File: config.mk
export PLATFORM = ihp-sg13g2
export DESIGN_NAME = icache_fetch_arbiter_flat
export DESIGN_NICKNAME = d
export VERILOG_FILES = /design/src/rtl/icache_fetch_arbiter_if.sv /design/src/rtl/icache_fetch_arbiter.sv /design/src/flat_wrapper.sv
export SDC_FILE = /design/constraint.sdc
export NUM_CORES = 1
export LEC_CHECK = 0
export BUFFER_PORTS_ARGS = -buffer_cell sg13g2_buf_2
export CORE_AREA = 25 25 88 91
export CTS_CLUSTER_SIZE = 6
export DETAILED_ROUTE_END_ITERATION = 8
export DIE_AREA = 0 0 113 116
export GPL_TIMING_DRIVEN = 0
export PLACE_DENSITY = 0.76
export RECOVER_POWER = 100
export SLEW_MARGIN = 20
export SYNTH_ARGS = -nofsm -noshare
export SYNTH_HDL_FRONTEND = slang
export SYNTH_SLANG_ARGS = --single-unit
File: constraint.sdc
create_clock -name clk -period 1.13 [get_ports clk]
set_input_delay 0.226 -clock clk [delete_from_list [all_inputs] [get_ports clk]]
set_output_delay 0.226 -clock clk [all_outputs]
set_load 0.01 [all_outputs]
File: src/rtl/icache_fetch_arbiter_if.sv
// Request/response bundle between the IF-stage sources, the fetch arbiter and the I-Cache port.
// The master modport is the arbiter's view; slave is the surrounding environment's view.
interface icache_fetch_arbiter_if #(
    parameter int unsigned IDX_W     = 8,
    parameter int unsigned MAX_OUTST = 4
);
    localparam int unsigned CNT_W = $clog2(MAX_OUTST) + 1;

    logic             dem_req_i;
    logic [IDX_W-1:0] dem_index_i;
    logic             dem_index_ok_o;
    logic             pf_req_i;
    logic [IDX_W-1:0] pf_index_i;
    logic             pf_index_ok_o;
    logic             flush_i;
    logic             inst_req_o;
    logic [IDX_W-1:0] inst_index_o;
    logic             inst_index_ok_i;
    logic             inst_data_ok_i;
    logic             rsp_valid_o;
    logic             rsp_owner_o;
    logic             rsp_kill_o;
    logic [CNT_W-1:0] outst_cnt_o;
    logic             proto_err_o;

    modport master (
        input  dem_req_i, dem_index_i, pf_req_i, pf_index_i, flush_i,
               inst_index_ok_i, inst_data_ok_i,
        output dem_index_ok_o, pf_index_ok_o, inst_req_o, inst_index_o,
               rsp_valid_o, rsp_owner_o, rsp_kill_o, outst_cnt_o, proto_err_o
    );

    modport slave (
        output dem_req_i, dem_index_i, pf_req_i, pf_index_i, flush_i,
               inst_index_ok_i, inst_data_ok_i,
        input  dem_index_ok_o, pf_index_ok_o, inst_req_o, inst_index_o,
               rsp_valid_o, rsp_owner_o, rsp_kill_o, outst_cnt_o, proto_err_o
    );
endinterface

File: src/rtl/icache_fetch_arbiter.sv
// Arbitrates demand fetch vs. next-line prefetch onto the I-Cache index port and
// tracks in-flight requests in order so each response carries its owner and kill flag.
module icache_fetch_arbiter #(
    parameter int unsigned IDX_W       = 8,
    parameter int unsigned MAX_OUTST   = 4,
    parameter int unsigned STARVE_LIM  = 3,
    parameter bit          DRAIN_FLUSH = 1'b0
) (
    input  logic                   clk,
    input  logic                   rst,
    icache_fetch_arbiter_if.master bus
);
    localparam int unsigned CNT_W = $clog2(MAX_OUTST) + 1;
    localparam int unsigned PTR_W = $clog2(MAX_OUTST);
    localparam int unsigned SW    = $clog2(STARVE_LIM + 1);

    typedef enum logic {RUN = 1'b0, DRAIN = 1'b1} state_e;

    state_e               state_q, state_d;
    logic [CNT_W-1:0]     cnt_q, cnt_d;
    logic [PTR_W-1:0]     rd_ptr_q, rd_ptr_d, wr_ptr_q, wr_ptr_d;
    logic [MAX_OUTST-1:0] owner_q, owner_d, kill_q, kill_d;
    logic [SW-1:0]        starve_q, starve_d;
    logic                 proto_err_q, proto_err_d;
    logic                 en, sel_pf, req, grant, pop;

    // Issue gating and source selection; the handshake completes in the request cycle.
    always_comb begin
        en     = (state_q == RUN) && !bus.flush_i && (cnt_q < CNT_W'(MAX_OUTST));
        sel_pf = bus.pf_req_i && (!bus.dem_req_i || (starve_q == SW'(STARVE_LIM)));
        req    = en && (bus.dem_req_i || bus.pf_req_i);
        grant  = req && bus.inst_index_ok_i;
        pop    = bus.inst_data_ok_i && (cnt_q != '0);
    end

    assign bus.inst_req_o     = req;
    assign bus.inst_index_o   = sel_pf ? bus.pf_index_i : bus.dem_index_i;
    assign bus.dem_index_ok_o = grant && !sel_pf;
    assign bus.pf_index_ok_o  = grant && sel_pf;
    assign bus.rsp_valid_o    = pop;
    assign bus.rsp_owner_o    = pop && owner_q[rd_ptr_q];
    // A flush in the pop cycle still kills the head being returned.
    assign bus.rsp_kill_o     = pop && (kill_q[rd_ptr_q] || bus.flush_i);
    assign bus.outst_cnt_o    = cnt_q;
    assign bus.proto_err_o    = proto_err_q;

    always_comb begin
        state_d     = state_q;
        cnt_d       = cnt_q;
        rd_ptr_d    = rd_ptr_q;
        wr_ptr_d    = wr_ptr_q;
        owner_d     = owner_q;
        kill_d      = kill_q;
        starve_d    = starve_q;
        proto_err_d = proto_err_q;

        if (grant) begin
            owner_d[wr_ptr_q] = sel_pf;
            kill_d[wr_ptr_q]  = 1'b0;
            wr_ptr_d          = wr_ptr_q + PTR_W'(1);
        end
        if (pop) begin
            rd_ptr_d = rd_ptr_q + PTR_W'(1);
        end
        cnt_d = cnt_q + CNT_W'(grant) - CNT_W'(pop);

        // Grant is blocked while flushing, so marking every slot cannot clobber a fresh push.
        if (bus.flush_i) begin
            kill_d = '1;
        end

        if (bus.flush_i || !bus.pf_req_i || bus.pf_index_ok_o) begin
            starve_d = '0;
        end else if (bus.dem_index_ok_o && (starve_q != SW'(STARVE_LIM))) begin
            starve_d = starve_q + SW'(1);
        end

        if (bus.inst_data_ok_i && (cnt_q == '0)) begin
            proto_err_d = 1'b1;
        end

        case (state_q)
            RUN: begin
                if (DRAIN_FLUSH && bus.flush_i && (cnt_d != '0)) begin
                    state_d = DRAIN;
                end
            end
            DRAIN: begin
                if (cnt_d == '0) begin
                    state_d = RUN;
                end
            end
            default: state_d = RUN;
        endcase
    end

    always_ff @(posedge clk or posedge rst) begin
        if (rst) begin
            state_q     <= RUN;
            cnt_q       <= '0;
            rd_ptr_q    <= '0;
            wr_ptr_q    <= '0;
            owner_q     <= '0;
            kill_q      <= '0;
            starve_q    <= '0;
            proto_err_q <= 1'b0;
        end else begin
            state_q     <= state_d;
            cnt_q       <= cnt_d;
            rd_ptr_q    <= rd_ptr_d;
            wr_ptr_q    <= wr_ptr_d;
            owner_q     <= owner_d;
            kill_q      <= kill_d;
            starve_q    <= starve_d;
            proto_err_q <= proto_err_d;
        end
    end
endmodule

File: src/flat_wrapper.sv
// flat-port wrapper written by rule: the top's interface ports become plain ports
module icache_fetch_arbiter_flat 
#(
    parameter int unsigned IDX_W       = 8,
    parameter int unsigned MAX_OUTST   = 4,
    parameter int unsigned STARVE_LIM  = 3,
    parameter bit          DRAIN_FLUSH = 1'b0
)
  (clk, rst, bus_dem_req_i, bus_dem_index_i, bus_pf_req_i, bus_pf_index_i, bus_flush_i, bus_inst_index_ok_i, bus_inst_data_ok_i, bus_dem_index_ok_o, bus_pf_index_ok_o, bus_inst_req_o, bus_inst_index_o, bus_rsp_valid_o, bus_rsp_owner_o, bus_rsp_kill_o, bus_outst_cnt_o, bus_proto_err_o);
  icache_fetch_arbiter_if #(.IDX_W(IDX_W), .MAX_OUTST(MAX_OUTST)) bus_i ();
  input  logic clk;
  input  logic rst;
  input wire logic [$bits(bus_i.dem_req_i)-1:0] bus_dem_req_i;
  input wire logic [$bits(bus_i.dem_index_i)-1:0] bus_dem_index_i;
  input wire logic [$bits(bus_i.pf_req_i)-1:0] bus_pf_req_i;
  input wire logic [$bits(bus_i.pf_index_i)-1:0] bus_pf_index_i;
  input wire logic [$bits(bus_i.flush_i)-1:0] bus_flush_i;
  input wire logic [$bits(bus_i.inst_index_ok_i)-1:0] bus_inst_index_ok_i;
  input wire logic [$bits(bus_i.inst_data_ok_i)-1:0] bus_inst_data_ok_i;
  output wire logic [$bits(bus_i.dem_index_ok_o)-1:0] bus_dem_index_ok_o;
  output wire logic [$bits(bus_i.pf_index_ok_o)-1:0] bus_pf_index_ok_o;
  output wire logic [$bits(bus_i.inst_req_o)-1:0] bus_inst_req_o;
  output wire logic [$bits(bus_i.inst_index_o)-1:0] bus_inst_index_o;
  output wire logic [$bits(bus_i.rsp_valid_o)-1:0] bus_rsp_valid_o;
  output wire logic [$bits(bus_i.rsp_owner_o)-1:0] bus_rsp_owner_o;
  output wire logic [$bits(bus_i.rsp_kill_o)-1:0] bus_rsp_kill_o;
  output wire logic [$bits(bus_i.outst_cnt_o)-1:0] bus_outst_cnt_o;
  output wire logic [$bits(bus_i.proto_err_o)-1:0] bus_proto_err_o;
  assign bus_i.dem_req_i = bus_dem_req_i;
  assign bus_i.dem_index_i = bus_dem_index_i;
  assign bus_i.pf_req_i = bus_pf_req_i;
  assign bus_i.pf_index_i = bus_pf_index_i;
  assign bus_i.flush_i = bus_flush_i;
  assign bus_i.inst_index_ok_i = bus_inst_index_ok_i;
  assign bus_i.inst_data_ok_i = bus_inst_data_ok_i;
  assign bus_dem_index_ok_o = bus_i.dem_index_ok_o;
  assign bus_pf_index_ok_o = bus_i.pf_index_ok_o;
  assign bus_inst_req_o = bus_i.inst_req_o;
  assign bus_inst_index_o = bus_i.inst_index_o;
  assign bus_rsp_valid_o = bus_i.rsp_valid_o;
  assign bus_rsp_owner_o = bus_i.rsp_owner_o;
  assign bus_rsp_kill_o = bus_i.rsp_kill_o;
  assign bus_outst_cnt_o = bus_i.outst_cnt_o;
  assign bus_proto_err_o = bus_i.proto_err_o;
  icache_fetch_arbiter #(.IDX_W(IDX_W), .MAX_OUTST(MAX_OUTST), .STARVE_LIM(STARVE_LIM), .DRAIN_FLUSH(DRAIN_FLUSH)) u_core (.clk(clk), .rst(rst), .bus(bus_i));
endmodule
==> results.env, run 1 <==
HOLD_END='u_core.starve_q[0]'
DRT_FIRST_ITER_VIOLATIONS=35
TAP_CELLS=0
COMBINATIONALPOWERSHARE_PCT=27.4
SYNTH_CELL_TYPES=26
POWER_DENSITY_nW_PER_UM2=834
SYN-INSTANCE-COUNT=88
REG2REG_TO='u_core.starve_q[0]'
SETUP_TOTAL_NEGATIVE_SLACK_NS=-0.331
FINAL_CRITICAL_PATH_SETUP_SLACK_NS=-0.0490
CLOCK_POWER_SHARE_PCT=11.5
YOSYS_REGISTER_BITS=19
CTS_BUFFERS=5
DRTANTENNAVIOLNETS=0
VIOLATED_CHECKS='setup timing'
DIE_WIDTH_UM=113
BOUNDARYPINS=41
GRT_PASS1_VIAS=951
FMAX_MHz=848
DRTPASS1ITERATIONS=4
TIMING.CRITICAL_PATH.ARRIVAL_NS=0.95
CTS.CLK_SLEW.WORST_PATHS_NS=0.06
MULTI_INPUT_AREA_SQ_UM=849
CTS.ROOT.BUFFER_CELL='sg13g2_buf_2'
POWER_SWITCHING_SHARE_PCT=23.4
POWER_FRAC_SEQ_PCT=61.1
NUMBER_OF_MAX_FANOUT_VIOLATIONS_IN_THE_FINAL_REPORT=0
MIN-DELAY-PATH-CLASS='in2reg'
TIMING_WORST_SLEW_PIN_VALUE_NS=0.231
R2R_START='u_core.bus.outst_cnt_o[2]'
DIE_AREA_SQ_UM=13100
CP_LAUNCH_TYPE='flop'
GRT_ANTENNA_BEFORE_REPAIR=0
CTS_TREE='done'
CTS.SINK_COUNT=19
INPUT_OUTPUT_BUFFERS=40
TIMING_WORST_SETUP_PATH_TYPE='reg2out'
FINALMAXSLEWVIOLATIONS=0
WORST_CLOCK_SKEW_NS=0.00272
VIASPERCELL=5.76
RSZ0062_AT_GRT='true'
FILL_CELLS=205
PEAKVDDDROP_mV=6.85
CTS.HOLD.BUFFERS_ADDED=0
FINAL_HOLD_VIOL_COUNT=0
DIE_HEIGHT_UM=116
MAXCAPVIOLATIONS=0
HOLD_DEPTH=3
DIODES=0
LAYOUT-DRIVE-GT1-SHARE_PCT=38.8
CELL_LEAKAGE_POWER_nW=110
LAYOUT.NETS=184
CRITICAL_PATH_PEAK_FANOUT=2
CRITPATHREQUIREDTIME_NS=0.90
OUTCOME='complete, but fails checks'
POWER_REPORT.INTERNAL_TOTAL_mW=1.61
SEQ_AREA_FRAC_SYNTH_PCT=51.1
STARTING_DENSITY_OF_THE_CORE_PCT=45.4
MOST_USED_CELLS_IN_THE_LAYOUT_EXCLUDING_FILL_AND_TAP_CELLS='sg13g2_buf_2, sg13g2_buf_1, sg13g2_dfrbpq_1, sg13g2_mux2_1'
CLK-INSERTION-DELAY-LATE_NS=0.20
TOTAL_SWITCHING_POWER_uW=491
YOSYS_WARNINGS=1
LEADING_CELL_TYPE_IN_THE_LAYOUT_FILL_AND_TAPS_EXCLUDED='sg13g2_buf_2'
ROUTED-VIA-COUNT=921
ROWS=17
PIN_COUNT_OF_THE_BIGGEST_NET_ENTERING_GLOBAL_ROUTING=9
MAPPEDNETLISTAREA_SQ_UM=1820
ROUTEDWLPERCELL_UM=27.6
POST_SYNTH.CELL_AREA_AVG_SQ_UM=20.7
CLOCK_PATH_BUFFERS=2
CP_COMMON_CELL='sg13g2_buf_2'
CPPEAKSTAGEDELAY_NS=0.21
CRIT_PATH_CELL_TRACE='nand2_2 -> a21oi_2 -> buf_2 -> buf_2 -> mux2_1 -> buf_2'
GLOBALROUTETOTALUTIL_PCT=4.72
WORSTSETUPENDPOINTTYPE='output pin'
TOTAL_POWER_DRAW_mW=2.10
DRC_ERRORS=0
CP_NUM_BUF_INV=3
HOLDCRITSTARTPOINT='bus_pf_req_i'
GLOBALROUTE.TOTALOVERFLOW=0
SYNTHESIS.NETS=111
SETUP-VIOLATIONS-FINAL=10
DRT-TOTAL-WL_UM=4410
SLEW_HEADROOM_PCT=90.8
R2R.WORST_PATH.CELLS=5
SYNTH_TO_FINAL_AREA_CHANGE_PCT=38.2
PLACEABLECOREAREA_SQ_UM=4010
DP_HPWL_UM=3320
GRT_PASS1_WL_UM=6610
CTS_MAX_LEVEL=2
PRECTSSETUPSLACK_NS=-0.555
SLOWEST_STAGE='sg13g2_dfrbpq_2'
REG2REG_SLACK_NS=0.01
MIN_PERIOD_NS=1.18
POST-ROUTE-UTIL_PCT=62.7
AREA.SEQUENTIAL_SQ_UM=936
POST-ROUTE-PERIOD-UTIL_PCT=104
TIMING.CRITICAL_PATH.MAX_DELAY_FAMILY='buffers and inverters'
ROUTABILITYCONGESTION=0.609
power by group through the flow:
stage	registers [mW]	logic [mW]	clock network, mW
floorplan	1.27	0.350	0
global placement	1.29	0.495	0
detailed placement	1.30	0.512	0
CTS	1.29	0.575	0.242
global route	1.29	0.628	0.273
finish	1.28	0.575	0.242
worst max path at each step:
stage	startpoint	slack (ns)	cells past startpoint	endpoint
global placement	bus_flush_i	-0.19	6	bus_pf_index_ok_o
CTS	bus_flush_i	-0.08	8	bus_dem_index_ok_o
floorplan	bus_pf_req_i	0.09	4	bus_inst_index_o[0]
detailed placement	bus_flush_i	-0.55	8	bus_pf_index_ok_o
finish	u_core.starve_q[1]	-0.05	6	bus_inst_index_o[6]
global route	u_core.starve_q[1]	-0.11	6	bus_inst_index_o[6]
per-stage QoR:
| step | cell area [sq um] | hold slack [ns] | std cells |
|---|---|---|---|
| floorplan | 1820 | 0.266 | 88 |
| global placement | 2180 | 0.274 | 128 |
| CTS | 2540 | 0.248 | 154 |
| detailed placement | 2230 | 0.279 | 134 |
| finish | 2510 | 0.272 | 160 |
| global route | 2510 | 0.277 | 160 |
worst min-delay path: stages:
cell           delay, ns
sg13g2_buf_2        0.07
sg13g2_inv_1        0.08
sg13g2_nor3_1       0.06
per-layer routing:
metal / vias to the layer above / GRT usage (%) / wire length [um]
Metal4: 0 / 0.105 / 123
Metal2: 423 / 11.7 / 2370
Metal5: - / 0 / 0
Metal3: 29 / 7.50 / 1910
Metal1: 469 / - / -
cell usage after synthesis:
| cell | count | share of area (%) |
|---|---|---|
| sg13g2_nor2_1 | 4 | 1.6 |
| sg13g2_buf_2 | 1 | 0.50 |
| sg13g2_a221oi_1 | 1 | 0.80 |
| sg13g2_nand2_1 | 5 | 2.0 |
| sg13g2_a21o_1 | 5 | 3.5 |
| sg13g2_nor4_1 | 1 | 0.60 |
| sg13g2_nand2b_1 | 4 | 2.0 |
| sg13g2_xnor2_1 | 3 | 2.4 |
| sg13g2_nand3_1 | 2 | 1.0 |
| sg13g2_xor2_1 | 2 | 1.6 |
| sg13g2_buf_8 | 1 | 1.3 |
| sg13g2_inv_1 | 5 | 1.5 |
| sg13g2_a21oi_2 | 1 | 0.80 |
| sg13g2_mux2_1 | 12 | 12 |
| sg13g2_nor3_1 | 2 | 1.0 |
| sg13g2_a21oi_1 | 3 | 1.5 |
| sg13g2_nand3b_1 | 2 | 1.4 |
| sg13g2_o21ai_1 | 2 | 1.0 |
| sg13g2_nand2_2 | 1 | 0.60 |
| sg13g2_nor2b_1 | 3 | 1.5 |
| sg13g2_nor4_2 | 2 | 2.4 |
| sg13g2_and2_1 | 2 | 1.0 |
| sg13g2_mux2_2 | 2 | 2.2 |
| sg13g2_dfrbpq_1 | 19 | 51 |
| sg13g2_nor2_2 | 1 | 0.60 |
| sg13g2_mux4_1 | 2 | 4.2 |
kinds of logic (layout without fill, tap and decap cells):
family,count (synthesis),count (layout),share of synthesized area [%]
AOI/OAI and AO/OA,12,12,7.58
muxes,16,16,18.3
and+or+nand+nor,29,29,15.7
buffers and inverters,7,79,3.29
DFF,19,19,51.1
xor gates and xnor gates,5,5,3.99
cell type report:
cell class	count	area share, %
sequential	19	37.2
multi-input combinational	62	33.8
timing repair buffer	66	24.5
clock buffer	5	1.80
buffer	2	1.30
inverter	5	1.15
clock inverter	1	0.216
sequential cells by signal, summed over array words and instances (netlist names):
signal	flops
u_core.bus.proto_err_o	1
u_core.wr_ptr_q	2
u_core.state_q	1
u_core.starve_q	2
u_core.owner_q	4
u_core.rd_ptr_q	2
u_core.kill_q	4
u_core.bus.outst_cnt_o	3
what timing repair did:
item	4_1_cts	5_1_grt
resized for setup	25	8
pin swaps	3	2
setup endpoints to repair	24	17
setup buffers	14	8
endpoints found under the hold margin	0	0
(Power assumes the default switching activity.)
==> run 2, diff against run 1 <==
Settings changed: ABC_AREA set to 1, CORE_AREA 25 25 88 91 to not set, CORE_MARGIN set to 25, CORE_UTILIZATION set to 50, DIE_AREA 0 0 113 116 to not set, PLACE_DENSITY 0.76 to 0.8.
==> run 2 against run 1 <==
The run still ends with setup timing unresolved. Global-route usage grew 0.68 points. Fmax increased by 1.7%. Die area decreased by 4.3%. Critical path depth is 1 higher. Critical endpoint is now bus_inst_index_o[7]. Largest power group unchanged.
==> results.env, run 2 <==
OUTCOME='complete, but fails checks'
VIOLATED_CHECKS='setup timing'
GRT_PASS1_WL_UM=6970  # +5.4%
HOLDCRITSTARTPOINT='bus_flush_i'
DIE_HEIGHT_UM=112  # -3.4%
MIN-DELAY-PATH-CLASS='in2reg'
FINAL_CRITICAL_PATH_SETUP_SLACK_NS=-0.0294  # +0.0196 ns
ROWS=16  # -1
TIMING_WORST_SETUP_PATH_TYPE='reg2out'
LAYOUT-DRIVE-GT1-SHARE_PCT=30.9  # -7.8 points
CTS_BUFFERS=5  # unchanged
NUMBER_OF_MAX_FANOUT_VIOLATIONS_IN_THE_FINAL_REPORT=0  # unchanged
SYNTH_AREA_LEADER_CELL='sg13g2_dfrbpq_1'
SEQ_AREA_FRAC_SYNTH_PCT=48.4  # -2.8 points
GRT_PASS1_VIAS=1076  # +13%
YOSYS_REGISTER_BITS=19  # unchanged
ROUTABILITYCONGESTION=0.605  # -0.67%
DR_WL_METAL3_UM=2210  # +16%
CTS.ROOT.BUFFER_CELL='sg13g2_buf_2'
INPUT_OUTPUT_BUFFERS=40  # unchanged
ROUTEDWLPERCELL_UM=24.1  # -13%
FINAL_HOLD_VIOL_COUNT=0  # unchanged
WORSTSETUPENDPOINTTYPE='output pin'
FINALMAXSLEWVIOLATIONS=0  # unchanged
MAPPEDNETLISTAREA_SQ_UM=1920  # +5.7%
PEAKVDDDROP_mV=9.84  # +44%
RSZ0062_AT_GRT='true'
GLOBALROUTETOTALUTIL_PCT=5.40  # +0.68 points
TIMING.CRITICAL_PATH.ARRIVAL_NS=0.93  # -0.02 ns
PIN_COUNT_OF_THE_BIGGEST_NET_ENTERING_GLOBAL_ROUTING=9  # unchanged
BOUNDARYPINS=41  # unchanged
FMAX_MHz=862  # +1.7%
SYN-INSTANCE-COUNT=133  # +51%
LEADING_CELL_TYPE_IN_THE_LAYOUT_FILL_AND_TAPS_EXCLUDED='sg13g2_buf_2'
SYNTH_TO_FINAL_AREA_CHANGE_PCT=31.3
R2R.WORST_PATH.CELLS=7  # +2
DRT-TOTAL-WL_UM=4670  # +5.9%
GLOBALROUTE.TOTALOVERFLOW=0  # unchanged
POST_SYNTH.CELL_AREA_AVG_SQ_UM=14.5  # -30%
TIMING_WORST_SLEW_PIN_VALUE_NS=0.228  # -0.00242 ns
CTS.CLK_SLEW.WORST_PATHS_NS=0.06  # about the same
MOST_USED_CELLS_IN_THE_LAYOUT_EXCLUDING_FILL_AND_TAP_CELLS='sg13g2_buf_2, sg13g2_nand2_1, sg13g2_inv_1, sg13g2_dfrbpq_1, sg13g2_buf_1'
SYNTH_LARGEST_TYPE_AREA_FRACTION_PCT=48.4  # -2.8 points
CLK-INSERTION-DELAY-LATE_NS=0.19  # about the same
VIASPERCELL=5.52  # -4.2%
SETUP-VIOLATIONS-FINAL=8  # -2
METAL4_WIRELENGTH_UM=202  # +64%
GRT_ANTENNA_BEFORE_REPAIR=0  # unchanged
REG2REG_TO='u_core.owner_q[1]'
SYNTH_CELL_TYPES=18  # -31%
MIN_PERIOD_NS=1.16  # -0.0196 ns
POST-ROUTE-CELL-AREA_SQ_UM=2530  # +0.43%
CTS.SINK_COUNT=19  # unchanged
POST_SYNTH_MAIN_AREA_CONTRIBUTORS='sg13g2_dfrbpq_1, sg13g2_nand2_1, sg13g2_mux2_1'
SLEW_HEADROOM_PCT=90.9  # +0.096 points
STDCELL_COUNT=194  # +21%
CRITICAL_PATH_PEAK_FANOUT=2  # unchanged
CELL_LEAKAGE_POWER_nW=88.9  # -19%
POST-SYNTH-TOP-COUNT-CELL='sg13g2_nand2_1'
STARTING_DENSITY_OF_THE_CORE_PCT=51.8  # +6.4 points
DIODES=0  # unchanged
HIGHEST-SIGNAL-LAYER='Metal4'
HOLD_END='u_core.starve_q[1]'
PLACE_AREA_SQ_UM=2320  # +4.3%
HOLD_DEPTH=4  # +1
DIE_WIDTH_UM=112  # -0.87%
CRITPATHREQUIREDTIME_NS=0.90  # about the same
REG2REG_SLACK_NS=0.05  # +0.04 ns
YOSYS_WARNINGS=1  # unchanged
LAYOUT.NETS=218  # +18%
DP_HPWL_UM=3710  # +12%
DETAIL_ROUTE.WIRELENGTH.METAL2_UM=2260  # -5.0%
R2R_START='u_core.bus.outst_cnt_o[2]'
DRT_FIRST_ITER_VIOLATIONS=84  # +140%
MAXCAPVIOLATIONS=0  # unchanged
PLACEABLECOREAREA_SQ_UM=3720  # -7.3%
DIE_AREA_SQ_UM=12500  # -4.3%
TOP_POST_SYNTHESIS_CELLS_BY_COUNT='sg13g2_nand2_1, sg13g2_inv_1, sg13g2_dfrbpq_1, sg13g2_nor2_1'
SYNTHESIS.NETS=156  # +41%
CTS_MAX_LEVEL=2  # unchanged
DRC_ERRORS=0  # unchanged
TAP_CELLS=0  # unchanged
POWER_DENSITY_nW_PER_UM2=804  # -3.7%
WORST_CLOCK_SKEW_NS=0.00666  # +0.00395 ns
PLACED_CELLS=178  # +33%
CLOCK_PATH_BUFFERS=2  # unchanged
DRTANTENNAVIOLNETS=0  # unchanged
DRTPASS1ITERATIONS=4  # unchanged
ROUTED-VIA-COUNT=1070  # +16%
YS_DOMINANT_REG_CELL='sg13g2_dfrbpq_1'
CTS_TREE='done'
CP_LAUNCH_TYPE='flop'
POST-ROUTE-PERIOD-UTIL_PCT=103  # -1.7 points
==> run 2: cell families after synthesis <==
kind of cell / synth area share [%]
multiplexers: 7.55
AND/OR/NAND/NOR: 27.5
flip-flops: 48.4
AO/OA/AOI/OAI: 6.60
buffers and inverters: 6.98
XOR/XNOR: 3.02
==> run 2: final cells by class <==
class                           count  area, sq um
Sequential cell                    19          936
Clock buffer                        5         45.4
Clock inverter                      1         5.44
Timing Repair Buffer               55          508
Multi-Input combinational cell     90          878
Inverter                           23          129
Buffer                              1         23.6
Fill cell                         193         1190
==> run 2: worst max-delay path, cell delays in order (launching register included) <==
cell and delay, ns:
sg13g2_dfrbpq_2 0.21, sg13g2_nand2_2 0.06, sg13g2_nand2_2 0.03, sg13g2_nand2_2 0.06, sg13g2_buf_8 0.09, sg13g2_buf_2 0.08
sg13g2_mux2_1 0.13, sg13g2_buf_2 0.09
==> run 2: power by group <==
part	internal, mW	total (mW)	switching [mW]
logic	0.248	0.563	0.315
clock network	0.0906	0.232	0.141
registers	1.13	1.24	0.110
total	1.46	2.03	0.566
==> run 2: routing by layer <==
metal | vias up | global-route usage [%]
Metal1 | 565 | -
Metal2 | 465 | 13.2
Metal3 | 40 | 8.84
Metal4 | 0 | 0.114
Metal5 | - | 0
==> run 2: worst max-delay path by stage <==
stage	startpoint	slack, ns	to	depth (start not counted)
3_3_place_gp	bus_flush_i	0.001	bus_pf_index_ok_o	5
4_1_cts	u_core.starve_q[0]	-0.03	bus_inst_index_o[3]	7
2_1_floorplan	u_core.bus.outst_cnt_o[2]	0.22	bus_pf_index_ok_o	3
6_report	u_core.starve_q[0]	-0.03	bus_inst_index_o[7]	7
5_1_grt	u_core.bus.outst_cnt_o[2]	-0.10	bus_dem_index_ok_o	6
3_5_place_dp	bus_dem_req_i	-0.11	bus_inst_index_o[4]	7
==> run 2: stage by stage <==
step	total power [mW]	TNS, ns	setup WS (ns)	utilization (%)	hold WS, ns
2_1_floorplan	1.56	0	0.216	-	0.264
3_3_place_gp	1.73	0	0.00112	61.5	0.268
3_5_place_dp	1.77	-0.671	-0.114	62.5	0.273
4_1_cts	2.02	-0.218	-0.0313	66.8	0.251
5_1_grt	2.16	-1.29	-0.102	68.0	0.256
6_report	2.03	-0.180	-0.0294	68.0	0.253
==> run 2: repair_timing <==
| item | in CTS | in global routing |
|---|---|---|
| resized for setup | 12 | 9 |
| hold buffers | 0 | 0 |
| setup buffers | 5 | 5 |
| pin swaps | 2 | 6 |
| endpoints found under the setup margin | 13 | 15 |
